==> src/rtl/cmd_tx_queue.sv <==
// cmd_tx_queue: turns edges on raw switch/button levels into command bytes,
// queues them in a small FIFO and presents the head byte to a UART transmitter.
// A pending flag per (channel, edge) pair absorbs events while the FIFO is busy.
module cmd_tx_queue #(
    parameter int                  N_CH     = 4,
    parameter int                  DEPTH    = 8,
    parameter logic [8*N_CH-1:0]   RISE_CMD = {8'h00, 8'h00, 8'h00, 8'h05},
    parameter logic [8*N_CH-1:0]   FALL_CMD = {8'h00, 8'h00, 8'h00, 8'h09}
) (
    input  logic                    clock,
    input  logic                    reset,
    input  logic [N_CH-1:0]         req_in,
    input  logic                    enable,
    input  logic                    flush,
    output logic [7:0]              tx_bits,
    input  logic                    tx_ready,
    output logic [$clog2(DEPTH):0]  fifo_count,
    output logic [2*N_CH-1:0]       pending,
    output logic [7:0]              drop_cnt
);

    localparam int AW = $clog2(DEPTH);
    localparam int CW = AW + 1;
    localparam int NB = 2 * N_CH;
    localparam int IW = $clog2(NB);

    // Saturating add of a small per-cycle increment onto the 8-bit drop counter.
    function automatic logic [7:0] sat_add8(input logic [7:0] base, input logic [4:0] inc);
        logic [8:0] sum;
        sum = {1'b0, base} + {4'b0000, inc};
        return sum[8] ? 8'hFF : sum[7:0];
    endfunction

    // Registered state
    logic [N_CH-1:0] s1_r;
    logic [N_CH-1:0] s2_r;
    logic [N_CH-1:0] s3_r;
    logic [1:0]      sup_cnt_r;
    logic [NB-1:0]   pending_r;
    logic [7:0]      drop_cnt_r;
    logic [7:0]      mem_r [DEPTH];
    logic [AW-1:0]   wr_ptr_r;
    logic [AW-1:0]   rd_ptr_r;
    logic [CW-1:0]   count_r;
    logic [7:0]      tx_bits_r;

    // Combinational helpers
    logic [7:0]      cmd_s [NB];
    logic            armed_s;
    logic [NB-1:0]   edge_s;
    logic [NB-1:0]   event_s;
    logic [NB-1:0]   grant_s;
    logic            found_s;
    logic [IW-1:0]   sel_s;
    logic            pop_s;
    logic            space_s;
    logic            push_s;
    logic [NB-1:0]   clear_s;
    logic [NB-1:0]   drop_s;
    logic [NB-1:0]   pending_nxt_s;
    logic [4:0]      drop_num_s;
    logic [7:0]      drop_nxt_s;
    logic [7:0]      push_byte_s;

    // Command byte per pending-bit index: even bits are rises, odd bits are falls.
    always_comb begin
        for (int b = 0; b < NB; b++) begin
            cmd_s[b] = 8'h00;
        end
        for (int i = 0; i < N_CH; i++) begin
            cmd_s[2*i]   = RISE_CMD[8*i +: 8];
            cmd_s[2*i+1] = FALL_CMD[8*i +: 8];
        end
    end

    // Edge detection on the synchronized levels, qualified into recordable events.
    always_comb begin
        armed_s = (sup_cnt_r == 2'd0);
        edge_s  = '0;
        event_s = '0;
        for (int i = 0; i < N_CH; i++) begin
            edge_s[2*i]   = s2_r[i] & ~s3_r[i];
            edge_s[2*i+1] = ~s2_r[i] & s3_r[i];
        end
        for (int b = 0; b < NB; b++) begin
            event_s[b] = edge_s[b] & armed_s & enable & (cmd_s[b] != 8'h00) & ~flush;
        end
    end

    // Fixed-priority arbiter: lowest set pending index wins.
    always_comb begin
        grant_s = '0;
        found_s = 1'b0;
        sel_s   = '0;
        for (int b = 0; b < NB; b++) begin
            grant_s[b] = pending_r[b] & ~found_s;
            sel_s      = grant_s[b] ? IW'(b) : sel_s;
            found_s    = found_s | pending_r[b];
        end
    end

    // Push/pop decisions; a full FIFO still accepts a push when the head leaves.
    always_comb begin
        pop_s       = tx_ready & (count_r != '0) & ~flush;
        space_s     = (count_r != CW'(DEPTH)) | pop_s;
        push_s      = found_s & space_s & ~flush;
        clear_s     = grant_s & {NB{push_s}};
        push_byte_s = cmd_s[sel_s];
    end

    // Next pending flags and the number of events coalesced this cycle.
    always_comb begin
        drop_s     = event_s & pending_r & ~clear_s;
        drop_num_s = 5'd0;
        for (int b = 0; b < NB; b++) begin
            drop_num_s = drop_num_s + {4'b0000, drop_s[b]};
        end
        drop_nxt_s = sat_add8(drop_cnt_r, drop_num_s);
        if (flush) begin
            pending_nxt_s = '0;
        end else begin
            pending_nxt_s = (pending_r & ~clear_s) | event_s;
        end
    end

    // Two-flop synchronizer plus history flop; flush does not disturb it.
    always_ff @(posedge clock) begin
        if (reset) begin
            s1_r <= '0;
            s2_r <= '0;
            s3_r <= '0;
        end else begin
            s1_r <= req_in;
            s2_r <= s1_r;
            s3_r <= s2_r;
        end
    end

    // Post-reset blanking so levels already present at reset are not seen as edges.
    always_ff @(posedge clock) begin
        if (reset) begin
            sup_cnt_r <= 2'd3;
        end else if (sup_cnt_r != 2'd0) begin
            sup_cnt_r <= sup_cnt_r - 2'd1;
        end else begin
            sup_cnt_r <= sup_cnt_r;
        end
    end

    // Pending flags and the saturating coalesced-event counter.
    always_ff @(posedge clock) begin
        if (reset) begin
            pending_r  <= '0;
            drop_cnt_r <= 8'h00;
        end else begin
            pending_r  <= pending_nxt_s;
            drop_cnt_r <= drop_nxt_s;
        end
    end

    // FIFO pointers and occupancy; pointers wrap naturally since DEPTH is a power of two.
    always_ff @(posedge clock) begin
        if (reset) begin
            wr_ptr_r <= '0;
            rd_ptr_r <= '0;
            count_r  <= '0;
        end else if (flush) begin
            wr_ptr_r <= '0;
            rd_ptr_r <= '0;
            count_r  <= '0;
        end else begin
            if (push_s) begin
                wr_ptr_r <= wr_ptr_r + AW'(1);
            end else begin
                wr_ptr_r <= wr_ptr_r;
            end
            if (pop_s) begin
                rd_ptr_r <= rd_ptr_r + AW'(1);
            end else begin
                rd_ptr_r <= rd_ptr_r;
            end
            case ({push_s, pop_s})
                2'b10:   count_r <= count_r + CW'(1);
                2'b01:   count_r <= count_r - CW'(1);
                default: count_r <= count_r;
            endcase
        end
    end

    // FIFO storage; contents are only visible through count-gated reads.
    always_ff @(posedge clock) begin
        if (push_s && !reset) begin
            mem_r[wr_ptr_r] <= push_byte_s;
        end
    end

    // Registered head byte for the UART, idle value 8'h00 when empty.
    always_ff @(posedge clock) begin
        if (reset) begin
            tx_bits_r <= 8'h00;
        end else if (flush) begin
            tx_bits_r <= 8'h00;
        end else if (count_r != '0) begin
            tx_bits_r <= mem_r[rd_ptr_r];
        end else begin
            tx_bits_r <= 8'h00;
        end
    end

    assign tx_bits    = tx_bits_r;
    assign fifo_count = count_r;
    assign pending    = pending_r;
    assign drop_cnt   = drop_cnt_r;

endmodule

==> config.mk <==
export PLATFORM = asap7
export DESIGN_NAME = cmd_tx_queue
export DESIGN_NICKNAME = d
export VERILOG_FILES = /design/src/rtl/cmd_tx_queue.sv
export SDC_FILE = /design/constraint.sdc
export NUM_CORES = 1
export LEC_CHECK = 0
export ABC_AREA = 0
export BUFFER_PORTS_ARGS = -buffer_cell BUFx2_ASAP7_75t_R
export CAP_MARGIN = 25
export CORE_ASPECT_RATIO = 0.75
export CORE_UTILIZATION = 26
export CORNER = TC
export CTS_CLUSTER_DIAMETER = 40
export CTS_CLUSTER_SIZE = 14
export DETAILED_ROUTE_END_ITERATION = 7
export SYNTH_ARGS = -nofsm -noshare
export SYNTH_HDL_FRONTEND = slang
export SYNTH_SLANG_ARGS = --single-unit
==> constraint.sdc <==
# times in ps, capacitances in fF
create_clock -name clock -period 600 [get_ports clock]
set_input_delay 0 -clock clock [delete_from_list [all_inputs] [get_ports clock]]
set_output_delay 0 -clock clock [all_outputs]
set_load 2 [all_outputs]
# Word-level counts from Yosys, hierarchy flattened
# Memory sizes are Yosys's and may differ from the RTL's. A register that Yosys moved wholly into a read port is not among the register bits.
# Index checks and enable logic that the tools add are counted.
# Widths: inputs -> output; s select.
# totals
regBits	31
mem_bits_rw	64
romBits	64
inputBits	9
out_inout_bits	28
wordCells	94
memories	2
# op_classes
add_sub_neg	13
order_cmp	1
n_eq_ne	3
muxes	13
bitwise	45
reduce_logical	8
# memory_table
name	depth	word_bits	rd	rd_ports_with_merged_regs	wr	line_no	text
(name not given)	8	8	1	0	0	108	push_byte_s = cmd_s[sel_s];
mem_r	8	8	1	1	1	41	logic [7:0] mem_r [DEPTH];
# op_table
op	count
$and 8x8->8	3
$mux 8	3
$and 1x1->1	19
$add 5x1->5	3
$mux 3	4
$not 1->1	11
$add 8x5->9	1
$and 2x8->8	1
$not 8->8	1
$or 1x1->1	8
$or 8x2->8	1
$pmux 4 s2	1
$add 3x1->3 const B	2
$add 4x1->5	1
$add 3x1->4	1
$add 4x1->4 const B	1
$ge 4x4->1 const B	1
$mux 2	2
$ne 4x4->1 const B	1
$not 3->4	1
$reduce_bool 2->1	2
$reduce_bool 4->1	1
$sub 4x1->4 const B	1
$add 2x1->3	1
10 further kinds	12

# Logic depth before layout (Yosys ltp)
# Gate-level depths: netlist of the first run.
# depth
depth_word	21
mapped_depth	10
ltp_nobuf	9

# Worst setup path before layout of the first run
# No wires, ideal clock.
# synth_timing
path_type	register to register
start	register count_r[0] (netlist: fifo_count[0])
end	register drop_cnt_r[7] (netlist: drop_cnt[7])
setup_ps	18.6
arrival_time_ps	321.8
required_ps	581.4
setup_slack_ps	259.5
path_stages_with_launch	10
n_path_buf	0
synth_period_minus_slack_ps	340.5
path_cell_list	DFFHQNx1 > AND3x1 > AOI211x1 > OR3x1 > INVx1 > FAx1 > OR4x1 > OR3x1 > NOR2x1 > OA21x2
# synth_via
elab_chain_len	18
word_cells_on_any_way	19
classes_between	add/sub (8); eq/ne (1); mux (1); bitwise (8); reduce/logical (1)
# synth_rtl
item	line_no	text
start: declaration	44	logic [CW-1:0] count_r;
start signal: assignment	183	2'b10: count_r <= count_r + CW'(1);
start signal: assignment	184	2'b01: count_r <= count_r - CW'(1);
start signal: assignment	185	default: count_r <= count_r;
$reduce_bool 4->1	104	pop_s = tx_ready & (count_r != '0) & ~flush;
$and 1x1->1 (2 in a row)	104	
$or 1x1->1 (*)	105	space_s = (count_r != CW'(DEPTH)) | pop_s;
$and 1x1->1 (*) (2 in a row)	106	push_s = found_s & space_s & ~flush;
$and 8x8->8 (*)	107	clear_s = grant_s & {NB{push_s}};
$not 8->8 (*)	113	drop_s = event_s & pending_r & ~clear_s;
$and 8x8->8 (*)	113	
$add 1x1->2	116	drop_num_s = drop_num_s + {4'b0000, drop_s[b]};
$add 2x1->3	116	
$add 3x1->4	116	
$add 4x1->5	116	
$add 5x1->5 (2 in a row)	116	
$add 5x1->5 (*)	116	
$add 8x5->9 (*)	30	sum = {1'b0, base} + {4'b0000, inc};
$mux 8 (*)	31	return sum[8] ? 8'hFF : sum[7:0];
end signal: assignment	157	drop_cnt_r <= drop_nxt_s;
end: declaration	40	logic [7:0] drop_cnt_r;
# Every way passes the cells marked *; elsewhere a longest branch is shown, timed or not.
# A chain may end at the register's enable or synchronous reset.

# Worst setup path after layout of the first run
# layout_timing
start	register pending_r[3] (netlist: pending[3])
end	register count_r[2] (netlist: fifo_count[2])
# layout_via
elab_chain_len	9
word_cells_on_any_way	11
classes_between	eq/ne (2); mux (1); bitwise (7); reduce/logical (1)
# layout_rtl
item	line_no	text
start: declaration	39	logic [NB-1:0] pending_r;
start signal: assignment	156	pending_r <= pending_nxt_s;
$or 1x1->1 (*) (5 in a row)	98	found_s = found_s | pending_r[b];
$and 1x1->1 (*) (2 in a row)	106	
$eq 2x1->1 or $eq 2x2->1 (tied branches)	182	case ({push_s, pop_s})
$pmux 4 s2 or $reduce_bool 2->1 (tied branches)	n/a	
# Marked as above.

==> flow_results.org, run 1 <==
** Status
- Result of the run :: finished, final reports clean

** Hold path
- Hold Crit Class :: input port to flip-flop

** Global route
- Sum of overflow across all layers after global routing :: 0
- Entering global routing, the biggest net connects 22 pins.
- The first global-routing pass estimated 1280 um of wire.
- The via count of the first global-routing pass came to 2698.
- For this run, the total global-route usage over all layers was measured as 0.0459.

** Clock network
- Post-CTS Hold Fix Bufs :: 9
- Clock transition at the register clock pins on the worst setup and hold paths after CTS :: 20 ps
- Number of buffers created by CTS :: 9
- Counting along the longest clock path gives a buffer depth of 2.
- Clock latency on the worst-skew pair, taken at its later pin, is 61 ps.
- Clock root buffer master :: BUFx4_ASAP7_75t_R
- TritonCTS built the clock tree.
- Clock tree synthesis found a total of 58 sinks.
- After clock tree synthesis, the setup repair step added 0 buffers.
- Max H-tree Level :: 3
- Gates resized during post-CTS repair numbered 0.

** Timing
- Final period utilization :: 0.619
- Final Max Slew Viols :: 0
- Period minus WS final :: 371 ps
- Setup repair after global routing left no endpoint under its margin.
- The number of hold-slack violations in the final timing report is 0.
- Max Clock Skew :: 3.76 ps
- Slew @ Worst Pin :: 172 ps
- The tightest hold path in the finished design has a slack of 5.23 ps.
- Setup violations remaining at the end of the flow were counted as 0.
- In the post-route analysis, the smallest setup slack over all paths is 229 ps.
- Final TNS setup :: 0 ps
- Peak clock frequency supported by timing :: 2690 MHz
- Remaining max-slew budget at the tightest pin :: 0.462

** Critical path
- Critical path data required time :: 649 ps
- At the worst endpoint, the arrival time is 421 ps.
- The setup path with the least slack is of type flip-flop to flip-flop.
- Type of element capturing the critical path :: flip-flop
- Along the worst path, the maximum fanout reaches 13.
- Category of the worst setup path launch point :: flip-flop

** Routing
- Number of remaining DRC errors :: 0
- Using the TritonRoute via totals, the vias-per-cell ratio works out to 6.59.
- Dividing the detail-routed wire length by the instance count gives 1.74 um.
- The routed layout has 3016 vias.
- Number of antenna-violating nets in the routed design :: 0
- After detailed routing, the wire length on M2 is 367 um.
- Summed over all layers, the routed wires come to 798 um.
- In the detailed route, the total length drawn on M3 is 332 um.
- After detailed routing, the M4 layer carries 80 um of wire.
- Violation count after the first detailed-routing iteration :: 123
- The first TritonRoute pass finished after 4 iterations.

** Logic synthesis
- Of the total synthesized cell area, the portion taken by AND, OR, NAND and NOR gates is 0.308.
- Main combinational cell family by area after synthesis :: simple AND/OR/NAND/NOR gates
- In this run the mean area of a mapped cell was 0.124 sq um.
- Share of synthesized registers carrying an async set or reset :: 0
- The cell count after synthesis came out at 342.
- Number of different library cells in the post-synthesis netlist :: 31
- Of the total synthesized cell area, the portion taken by full adders, half adders and majority gates is 0.00964.
- Of the total synthesized cell area, the portion taken by XOR and XNOR cells is 0.0114.
- Of the synthesized area, sequential elements account for 0.399.
- Area of the mapped netlist :: 42.4 sq um
- The synthesized-area fraction occupied by ao, oa, aoi and oai cells is 0.180.
- Most used DFF post-synth :: DFFHQNx1_ASAP7_75t_R
- YS warnings :: 1
- Seq cells post-synth :: 58

** Die
- During I/O placement, the number of pins put on the boundary was 37.
- Std-Cell Core Area :: 159 sq um
- The die is 13.1 um tall.
- The floorplan has 40 rows.
- The die covers 219 sq um.
- The initial utilization of the core area, before any placement, comes to 0.267.
- Width of the die :: 16.7 um

** Power
- IR analysis of the VDD net gives a maximum drop of 1.10 mV.
- In this run the power density over the cells is 4500 nW/um^2.
- In this run the static leakage power is 44.2 nW.

** Cells and area
- For this run, the number of standard cells in the final layout without fillers is 458.
- Measured on the finished design, the core utilization comes to 0.301.
- Filler Cell Count :: 702
- Area growth from synthesis to layout :: 12.6%
- Final net count :: 385
- Number of inserted diodes :: 0
- Ratio of cells with drive above 1 in the final layout :: 0.302

** Place
- Input/output buffers :: 28
- Including well taps, the total number of placed cells is 434.
- Routability-driven placement finished with a final weighted congestion of 0.537.
- The wire-length estimate of the detail-placed layout is 582 um.
- OpenSTA, run right after detailed placement, puts the worst setup slack at 231 ps.

** Run
- Max-cap violations in this run came to 0.
cell usage after synthesis (2+ instances only):
cell type,instances,area share
NAND3x1_ASAP7_75t_R,2,0.0076
OR4x1_ASAP7_75t_R,20,0.048
AOI21x1_ASAP7_75t_R,5,0.014
XNOR2x2_ASAP7_75t_R,3,0.011
AND3x1_ASAP7_75t_R,15,0.031
INVx1_ASAP7_75t_R,51,0.053
OR5x1_ASAP7_75t_R,7,0.019
NOR3x1_ASAP7_75t_R,2,0.0076
AND2x2_ASAP7_75t_R,8,0.017
OA21x2_ASAP7_75t_R,27,0.065
OR2x2_ASAP7_75t_R,3,0.0062
BUFx2_ASAP7_75t_R,18,0.031
OA211x2_ASAP7_75t_R,17,0.047
FAx1_ASAP7_75t_R,2,0.0096
AO21x1_ASAP7_75t_R,9,0.019
NAND2x1_ASAP7_75t_R,44,0.091
DFFHQNx1_ASAP7_75t_R,58,0.40
NOR2x1_ASAP7_75t_R,12,0.025
OR3x1_ASAP7_75t_R,20,0.041
AOI211x1_ASAP7_75t_R,4,0.017
AND4x1_ASAP7_75t_R,4,0.0096
OAI21x1_ASAP7_75t_R,2,0.0055
worst paths after layout:
kind / startpoint / to / slack [ps] / cells past startpoint
worst max-delay path: pending[3]$_SDFF_PP0_ / fifo_count[2]$_SDFFE_PP0P_ / 229 / 9
worst min-delay path: flush / pending[0]$_SDFF_PP0_ / 5 / 4
worst max register to register: pending[3]$_SDFF_PP0_ / fifo_count[2]$_SDFFE_PP0P_ / 229 / 9
worst min register to register: s1_r[0]$_SDFF_PP0_ / s2_r[0]$_SDFF_PP0_ / 49 / 1
routing by layer:
metal / track usage / part of all wire
M2: 0.113 / 0.46
M7: 0 / 0
M6: 0 / 0
M4: 0.0232 / 0.10
M3: 0.0774 / 0.42
M5: 0.0123 / 0.023
state kept, by name, indices dropped and copies added, names as in the netlist:
register and flops:
wr_ptr_r 3, mem_r 24, sup_cnt_r 2, s1_r 1, s3_r 1, rd_ptr_r 3
drop_cnt 8, tx_bits 3, s2_r 1, fifo_count 4, pending 8
worst max-delay path: stages (launching register included):
cell                  delay [ps]
DFFHQNx1_ASAP7_75t_R          63
AND3x1_ASAP7_75t_R            36
AND4x1_ASAP7_75t_R            71
NAND2x1_ASAP7_75t_R           33
INVx1_ASAP7_75t_R             21
FAx1_ASAP7_75t_R              26
INVx1_ASAP7_75t_R             14
OR4x1_ASAP7_75t_R             22
AND5x1_ASAP7_75t_R            44
AO31x2_ASAP7_75t_R            26
cell usage in the layout, fill, tap and decap left out, types with 3 or more instances in the layout:
cell                  Yosys  routed
AND2x2_ASAP7_75t_R        8       8
AND3x1_ASAP7_75t_R       15      15
AND4x1_ASAP7_75t_R        4       4
AO21x1_ASAP7_75t_R        9       9
AOI211x1_ASAP7_75t_R      4       4
AOI21x1_ASAP7_75t_R       5       5
BUFx2_ASAP7_75t_R        18      39
BUFx4_ASAP7_75t_R         0       9
DFFHQNx1_ASAP7_75t_R     58      58
INVx1_ASAP7_75t_R        51      51
NAND2x1_ASAP7_75t_R      44      44
NOR2x1_ASAP7_75t_R       12      12
OA211x2_ASAP7_75t_R      17      17
OA21x2_ASAP7_75t_R       27      27
OR2x2_ASAP7_75t_R         3       3
OR3x1_ASAP7_75t_R        20      20
OR4x1_ASAP7_75t_R        20      20
OR5x1_ASAP7_75t_R         7       7
TIELOx1_ASAP7_75t_R       1       5
XNOR2x2_ASAP7_75t_R       3       3
power breakdown:
| part | internal [mW] | total [mW] | switching [mW] |
|---|---|---|---|
| clock | 0.0476 | 0.0872 | 0.0396 |
| combinational | 0.00454 | 0.0101 | 0.00550 |
| sequential | 0.116 | 0.117 | 0.00149 |
through the flow:
stage	instance area [sq um]	power (mW)
after floorplan	42.5	0.130
after CTS	47.7	0.216
final	47.7	0.214
after detailed placement	45.4	0.130
after global placement	45.4	0.130
after global routing	47.7	0.220
cell families (layout without fill, tap and decap cells):
group | after synthesis | after routing
compound gates | 67 | 67
simple gates | 139 | 139
flops | 58 | 58
other cells | 1 | 5
xor+xnor | 3 | 3
buf+inv | 72 | 104
fa+ha+maj | 2 | 2
cell type report:
cell class              instances  area (sq um)  share of cell area
well taps                      80          2.33              0.0489
clock buffers                  14          1.59              0.0333
repair buffers                 37          2.70              0.0566
clock inverters                 1        0.0729             0.00153
multi-input cells             211          21.6               0.452
inverters                      52          2.29              0.0480
flip-flops and latches         58          16.9               0.355
tie cells                       5         0.219             0.00459
Power figures use the tool's default switching activity.
==> inputs of run 2 (changes only) <==
==> constraint.sdc (replaced) <==
# times in ps, capacitances in fF
create_clock -name clock -period 370 [get_ports clock]
set_input_delay 0 -clock clock [delete_from_list [all_inputs] [get_ports clock]]
set_output_delay 0 -clock clock [all_outputs]
set_load 2 [all_outputs]
==> run 2 against run 1 <==
  * Clock power rose by 72%
  * Sequential power grew 62%
  * Hold slack worse by 2.7 ps
  * Global-route usage rose by 0.14 points
  * Power rose by 66%
  * Setup slack got worse by 200 ps
  * Sequential cell count unchanged
  * Die area unchanged
  * Cell count increased by 0.87%
  * Count of clock-buffer cells in the layout down 1
  * Combinational power rose by 65%
  * Fmax is 7.8% higher
  * Highest routed layer unchanged
==> flow_results.org, run 2 (same netlist as run 1, synthesis figures left out) <==
** Critical path
- The worst register-to-register path ends at drop_cnt[7]$_SDFF_PP0_.
- Measured in cells, the most critical reg-to-reg path has a length of 9.
- The slowest stage of the critical path is the DFFHQNx1_ASAP7_75t_R cell.
- In this run the critical register-to-register path is launched from fifo_count[0]$_SDFFE_PP0P_.
- The cell family contributing the most delay on the critical path is simple AND/OR/NAND/NOR gates.
- Type of element capturing the critical path :: flip-flop
- Worst path cell trace :: AND3x1, AOI211x1, OR3x1, INVx1, FAx1, OR4x1, OR3x1, NOR2x1, OA21x2
- The worst setup path is launched from a flip-flop.
- Worst path arrival time :: 394 ps
- Critical path data required time :: 419 ps
- Max Fanout on Critical Path :: 6
- The number of buffers and inverters on the critical path is 1.
- Category of the critical setup timing path :: flip-flop to flip-flop
- Worst-case register-to-register setup slack :: 26 ps
- By instance count, the cell type seen most on the critical path is OR3x1_ASAP7_75t_R.
- In this design, the stage delay of the slowest critical-path cell is 74 ps.

** Cells and area
- For this run, the share of the core covered by cells in the final layout is 0.304.
- Ranked by flip-flop count, first place goes to mem_r.
- Final instance area :: 48.2 sq um
- The number of antenna diodes in the final layout is 0.
- Filler Cell Count :: 736
- Leaving out fill and tap cells, the most frequent cell in the layout is DFFHQNx1_ASAP7_75t_R.
- After the last flow step, the layout net total stands at 390.
- Number of flip-flops in the largest register :: 24
- Commonest cells after routing, fill and taps aside :: DFFHQNx1_ASAP7_75t_R (58), INVx1_ASAP7_75t_R (51), NAND2x1_ASAP7_75t_R (44)
- Of the cells placed in the final design, the portion with a size suffix greater than 1 is 0.309.
- Area growth from synthesis to layout :: 13.8%

** Clock network
- CTS tree :: done
- Later-pin clock latency in the skew report :: 61 ps
- Clock sink count :: 58
- The clock passes through at most 2 buffers.
- Post-CTS repair changed the size of 0 cells.
- After clock tree synthesis, the clock-pin slew on the worst setup and hold paths is 20 ps.
- The H-tree generated during clock tree synthesis spans 3 levels.
- Clock root buffer master :: BUFx4_ASAP7_75t_R
- Post-CTS timing repair inserted 0 buffers for setup.
- Post-CTS Hold Fix Bufs :: 8
- Number of buffers created by CTS :: 9

** Die
- Std-Cell Core Area :: 159 sq um
- Width of the die :: 16.7 um
- Die Y :: 13.1 um
- Die area :: 219 sq um
- Top-level I/O count :: 37
- The initialized floorplan defines 40 standard-cell rows.
- The initial utilization of the core area, before any placement, comes to 0.267.

** Timing
- For the final database, setup skew stands at 3.87 ps.
- Final TNS setup :: 0 ps
- Setup repair after global routing left no endpoint under its margin.
- Final Max Slew Viols :: 0
- After layout, the minimum clock period comes to 344 ps.
- At the pin with the least slew margin, the transition time is 112 ps.
- Final period utilization :: 0.931
- The number of hold-slack violations in the final timing report is 0.
- Peak clock frequency supported by timing :: 2900 MHz
- Headroom to the max-slew limit came out at 0.651.
- Number of setup violations in the final report :: 0

** Hold path
- Hold Crit Class :: input port to flip-flop
- The worst hold path terminates at pending[0]$_SDFF_PP0_.
- Worst hold stages :: 5
- In this run the most critical hold path is launched from enable.

** Global route
- Sum of overflow across all layers after global routing :: 0
- Via count of the first global-routing pass :: 2837
- Global-route total usage across every layer :: 0.0473
- Pin count of the biggest net entering global routing :: 17
- First-pass GRT wire length :: 1340 um

** Routing
- Number of antenna-violating nets in the routed design :: 0
- Dividing the detail-routed via count by the number of cells gives 6.63.
- After detailed routing, the total wire length is 815 um.
- In this run, the number of DRC markers left after iteration 0 of detailed routing was 54.
- Summing over every cut layer, the via total after detailed routing is 3061.
- After detailed routing, the average wire length per cell comes to 1.76 um.
- Number of remaining DRC errors :: 0
- Number of iterations in the first detailed-routing pass :: 3

** Run
- Max-cap viol count :: 0

** Place
- Input/output buffers :: 28
- Summing all placed instances gives a cell area of 45.9 sq um.
- Detailed placement HPWL :: 604 um
- RePlAce Congestion :: 0.548

** Power
- For this design the ratio of total power to cell area is 7380 nW/um^2.
- Cell leakage power :: 45.4 nW
- Max VDD drop :: 2.74 mV

** Status
- Result of the run :: finished, final reports clean
-- run 2: metrics by stage --
stage          power [mW]  instances  worst slack (ps)  hold WS [ps]
2_1_floorplan       0.211        346              29.5          6.05
3_3_place_gp        0.212        440              30.7          22.8
3_5_place_dp        0.212        440              26.8          22.7
4_1_cts             0.358        462              26.3         0.481
5_1_grt             0.366        462              9.62          2.36
6_report            0.356        462              25.6          2.52
-- run 2: report_power, final --
group	internal, mW	switching [mW]
combinational	0.00765	0.00902
clock	0.0839	0.0656
sequential	0.187	0.00240
-- run 2: how the worst max path moves through the flow --
stage	from	endpoint	cells past startpoint
final	fifo_count[0]$_SDFFE_PP0P_	drop_cnt[7]$_SDFF_PP0_	9
after global routing	fifo_count[0]$_SDFFE_PP0P_	drop_cnt[7]$_SDFF_PP0_	9
after CTS	fifo_count[0]$_SDFFE_PP0P_	drop_cnt[7]$_SDFF_PP0_	9
after detailed placement	fifo_count[0]$_SDFFE_PP0P_	drop_cnt[7]$_SDFF_PP0_	9
after floorplan	fifo_count[0]$_SDFFE_PP0P_	drop_cnt[7]$_SDFF_PP0_	9
after global placement	sup_cnt_r[1]$_SDFFE_PP1P_	drop_cnt[6]$_SDFF_PP0_	9
-- run 2: layout make-up --
type / instances / area (sq um) / area share
tie cells: 5 / 0.219 / 0.00454
repair buffers: 42 / 3.15 / 0.0653
inverters: 52 / 2.29 / 0.0475
well taps: 80 / 2.33 / 0.0484
multi-input cells: 211 / 21.6 / 0.448
flip-flops and latches: 58 / 16.9 / 0.351
clock inverters: 1 / 0.0729 / 0.00151
clock buffers: 13 / 1.66 / 0.0345
-- run 2: worst register-to-register path: cells and delay by family, from the launching register on --
kind,cells,stage delay [ps]
buffers and inverters,1,13
adders and majority gates,1,25
and+or+nand+nor,5,172
AOI/OAI and AO/OA,2,49
DFF,1,74
-- run 2: per-layer routing --
layer	GRT usage	up-vias	routed length, um
M1	-	1226	-
M2	0.118	1645	371
M3	0.0797	165	341
M4	0.0225	25	78
M5	0.0127	0	23
M6	0	0	0
M7	0	-	0
==> inputs of run 3 (changes only) <==
--- a/config.mk
+++ b/config.mk
@@ -14,6 +14,7 @@
 export CTS_CLUSTER_DIAMETER = 40
 export CTS_CLUSTER_SIZE = 14
 export DETAILED_ROUTE_END_ITERATION = 7
+export GPL_TIMING_DRIVEN = 0
 export SYNTH_ARGS = -nofsm -noshare
 export SYNTH_HDL_FRONTEND = slang
 export SYNTH_SLANG_ARGS = --single-unit
==> run 3 against run 2 <==
  * Hold slack improved by 2.0 ps
  * Via count grew 2.7%
  * Critical endpoint is now fifo_count[2]$_SDFFE_PP0P_
  * Setup slack got worse by 14 ps
  * Core utilization up 0.42 points
==> flow_results.org, run 3 (same netlist as run 1, synthesis figures left out) <==
** Status
- Result of the run :: finished, final reports clean

** Critical path
- Worst-case register-to-register setup slack :: 11 ps
- Max Fanout on Critical Path :: 10
- In this design, the stage delay of the slowest critical-path cell is 64 ps.
- Endpoint of the worst-slack reg-to-reg timing path :: fifo_count[2]$_SDFFE_PP0P_
- Among the stages of the critical path, the cell type that occurs most often is INVx1_ASAP7_75t_R.
- Crit path buf inv count :: 3
- Worst path cell trace :: AND3x1, AND4x1, BUFx3, NAND2x1, INVx1, FAx1, INVx1, OR4x1, AND5x1, AO31x2
- The worst setup path is captured at a flip-flop.
- Measured in cells, the most critical reg-to-reg path has a length of 10.
- At the worst endpoint, the required time is 419 ps.
- Worst path arrival time :: 408 ps
- STA classifies the critical path startpoint as a flip-flop.
- Grouping stages by cell kind, the critical path spends the most delay in simple AND/OR/NAND/NOR gates.
- Category of the critical setup timing path :: flip-flop to flip-flop
- Reg-to-reg critical path startpoint :: pending[4]$_SDFF_PP0_
- The slowest stage of the critical path belongs to the cell DFFHQNx1_ASAP7_75t_R.

** Cells and area
- 0 antenna diodes ended up in the layout.
- Leading cell type in the layout, fill and taps excluded :: DFFHQNx1_ASAP7_75t_R
- Commonest cells after routing, fill and taps aside :: DFFHQNx1_ASAP7_75t_R (57), BUFx2_ASAP7_75t_R (55), INVx1_ASAP7_75t_R (51)
- Reg with most FFs :: mem_r
- Area growth from synthesis to layout :: 15.4%
- Number of flip-flops in the largest register :: 24
- After the last flow step, the layout net total stands at 403.
- The finished cells cover 48.9 sq um.
- Ratio of cells with drive above 1 in the final layout :: 0.336

** Clock network
- The H-tree generated during clock tree synthesis spans 3 levels.
- Later-pin clock latency in the skew report :: 61 ps
- In this run the deepest clock path goes through 2 buffers.
- The cell sitting at the root of the clock tree is a BUFx4_ASAP7_75t_R.
- Clock transition at the register clock pins on the worst setup and hold paths after CTS :: 20 ps
- TritonCTS built the clock tree.
- The tree built by TritonCTS fans out to 58 sinks.
- Buffers inserted during clock tree synthesis total 9.

** Hold path
- Worst hold stages :: 4
- In this run the most critical hold path is launched from flush.
- The path with the worst hold slack has its endpoint at pending[0]$_SDFF_PP0_.
- The worst hold path belongs to the class input port to flip-flop.

** Routing
- Detail-routed net length per standard cell :: 1.76 um
- Violation count after the first detailed-routing iteration :: 56
- Wire length on M3 :: 348 um
- The count of nets left with antenna violations once routing finished came out at 0.
- In the final routing, the length of wire on M2 measures 377 um.
- Summed over all layers, the routed wires come to 839 um.
- M4 Routed Length :: 90 um
- For this block, the via count after detailed routing is 3145.
- Number of remaining DRC errors :: 0
- Number of iterations in the first detailed-routing pass :: 2
- Number of vias per cell after detailed routing :: 6.61

** Global route
- Pin count of the biggest net entering global routing :: 11
- Via count of the first global-routing pass :: 2869
- First-pass GRT wire length :: 1330 um
- Sum of overflow across all layers after global routing :: 0
- Global-route total usage across every layer :: 0.0477

** Timing
- The count of final max-slew check failures was 0.
- Number of setup violations in the final report :: 0
- For the pin with the worst max-slew slack, the measured transition is 78.5 ps.
- Derived from the worst setup path, the maximum achievable clock frequency is 2790 MHz.
- The number of hold-slack violations in the final timing report is 0.
- The smallest clock period supported by the final layout is computed as 359 ps.
- Final period utilization :: 0.969
- Unrepaired setup endpoints after global routing :: false
- Max Clock Skew :: 3.69 ps
- Summed over all failing endpoints, the final setup total negative slack is 0 ps.
- In this run the tightest slew margin relative to its limit is 0.755.

** Power
- Portion of total power attributed to combinational logic :: 0.055
- Of the total power, registers draw 0.569.
- Of the total power, the share spent switching nets is 0.230.
- Part of the power in the clock network :: 0.376
- Power density cells :: 6820 nW/um^2
- In this run the power spent charging and discharging nets is 0.0767 mW.
- Summed over all cells, the static leakage comes to 46.4 nW.
- The internal portion of the total power is 0.257 mW.
- Max VDD drop :: 1.70 mV

** Die
- The region available for standard cell placement spans 159 sq um.
- Die Y :: 13.1 um
- Starting utilization of the core area :: 0.267
- During I/O placement, the number of pins put on the boundary was 37.
- The die is 16.7 um wide.
- Die area :: 219 sq um
- The floorplan has 40 rows.

** Place
- Routability-driven placement finished with a final weighted congestion of 0.579.
- Detailed placement HPWL :: 624 um
- Input/output buffers :: 27
- Cell area reported after detailed placement :: 46.8 sq um

** Run
- Max-cap viol count :: 0
run 3: cell count changes in the layout (fill, tap and decap cells not counted), sizes merged:
| cell | delta |
|---|---|
| BUF | +13 |
| INV | +1 |
run 3: metrics by stage:
| stage | std cells | total power [mW] | setup WS [ps] | utilization | hold slack (ps) |
|---|---|---|---|---|---|
| final | 476 | 0.334 | 11.3 | 0.308 | 4.50 |
| after global routing | 476 | 0.344 | 0.762 | 0.308 | 2.66 |
| after CTS | 476 | 0.336 | 11.3 | 0.308 | 1.65 |
| after detailed placement | 453 | 0.214 | 10.6 | 0.295 | 22.7 |
| after global placement | 453 | 0.214 | 9.65 | 0.295 | 22.8 |
| after floorplan | 346 | 0.211 | 29.5 | - | 6.05 |
run 3: power groups by stage:
stage	combinational, mW	clock, mW	sequential, mW
final	0.0183	0.125	0.190
after global routing	0.0193	0.135	0.190
after CTS	0.0183	0.128	0.190
after detailed placement	0.0168	0	0.197
after global placement	0.0167	0	0.197
after floorplan	0.0141	0	0.197
run 3: tightest hold or removal path, stage by stage:
cell                 delay, ps
BUFx2_ASAP7_75t_R           14
BUFx6f_ASAP7_75t_R          18
OR5x1_ASAP7_75t_R           32
AOI21x1_ASAP7_75t_R         14
run 3: worst max-delay path by stage:
stage | startpoint | end | slack [ps] | depth (start not counted)
detailed placement | fifo_count[0]$_SDFFE_PP0P_ | drop_cnt[7]$_SDFF_PP0_ | 11 | 9
floorplan | fifo_count[0]$_SDFFE_PP0P_ | drop_cnt[7]$_SDFF_PP0_ | 30 | 9
global placement | fifo_count[0]$_SDFFE_PP0P_ | drop_cnt[7]$_SDFF_PP0_ | 10 | 9
finish | pending[4]$_SDFF_PP0_ | fifo_count[2]$_SDFFE_PP0P_ | 11 | 10
global route | fifo_count[2]$_SDFFE_PP0P_ | drop_cnt[7]$_SDFF_PP0_ | 0.8 | 9
CTS | fifo_count[0]$_SDFFE_PP0P_ | drop_cnt[7]$_SDFF_PP0_ | 11 | 9
run 3: what timing repair did:
action	in CTS	in global routing
hold buffers	8	0
resized for setup	0	1
setup endpoints to repair	0	2
setup buffers	0	0
hold endpoints to repair	7	0
run 3: cell type report:
cell class | instances | area [sq um]
clock buffer | 13 | 1.30
inverter | 52 | 2.29
timing repair buffer | 35 | 2.55
tie | 5 | 0.219
sequential | 58 | 16.9
fill | 707 | 110
tap | 80 | 2.33
multi-input combinational | 211 | 21.6
buffer | 20 | 1.55
clock inverter | 2 | 0.146
run 3: routing by layer:
| layer | track usage | up-vias | share of wire |
|---|---|---|---|
| M4 | 0.0218 | 28 | 0.11 |
| M2 | 0.118 | 1686 | 0.45 |
| M7 | 0 | - | 0 |
| M5 | 0.0136 | 0 | 0.026 |
| M6 | 0 | 0 | 0 |
| M3 | 0.0816 | 178 | 0.41 |
| M1 | - | 1253 | - |
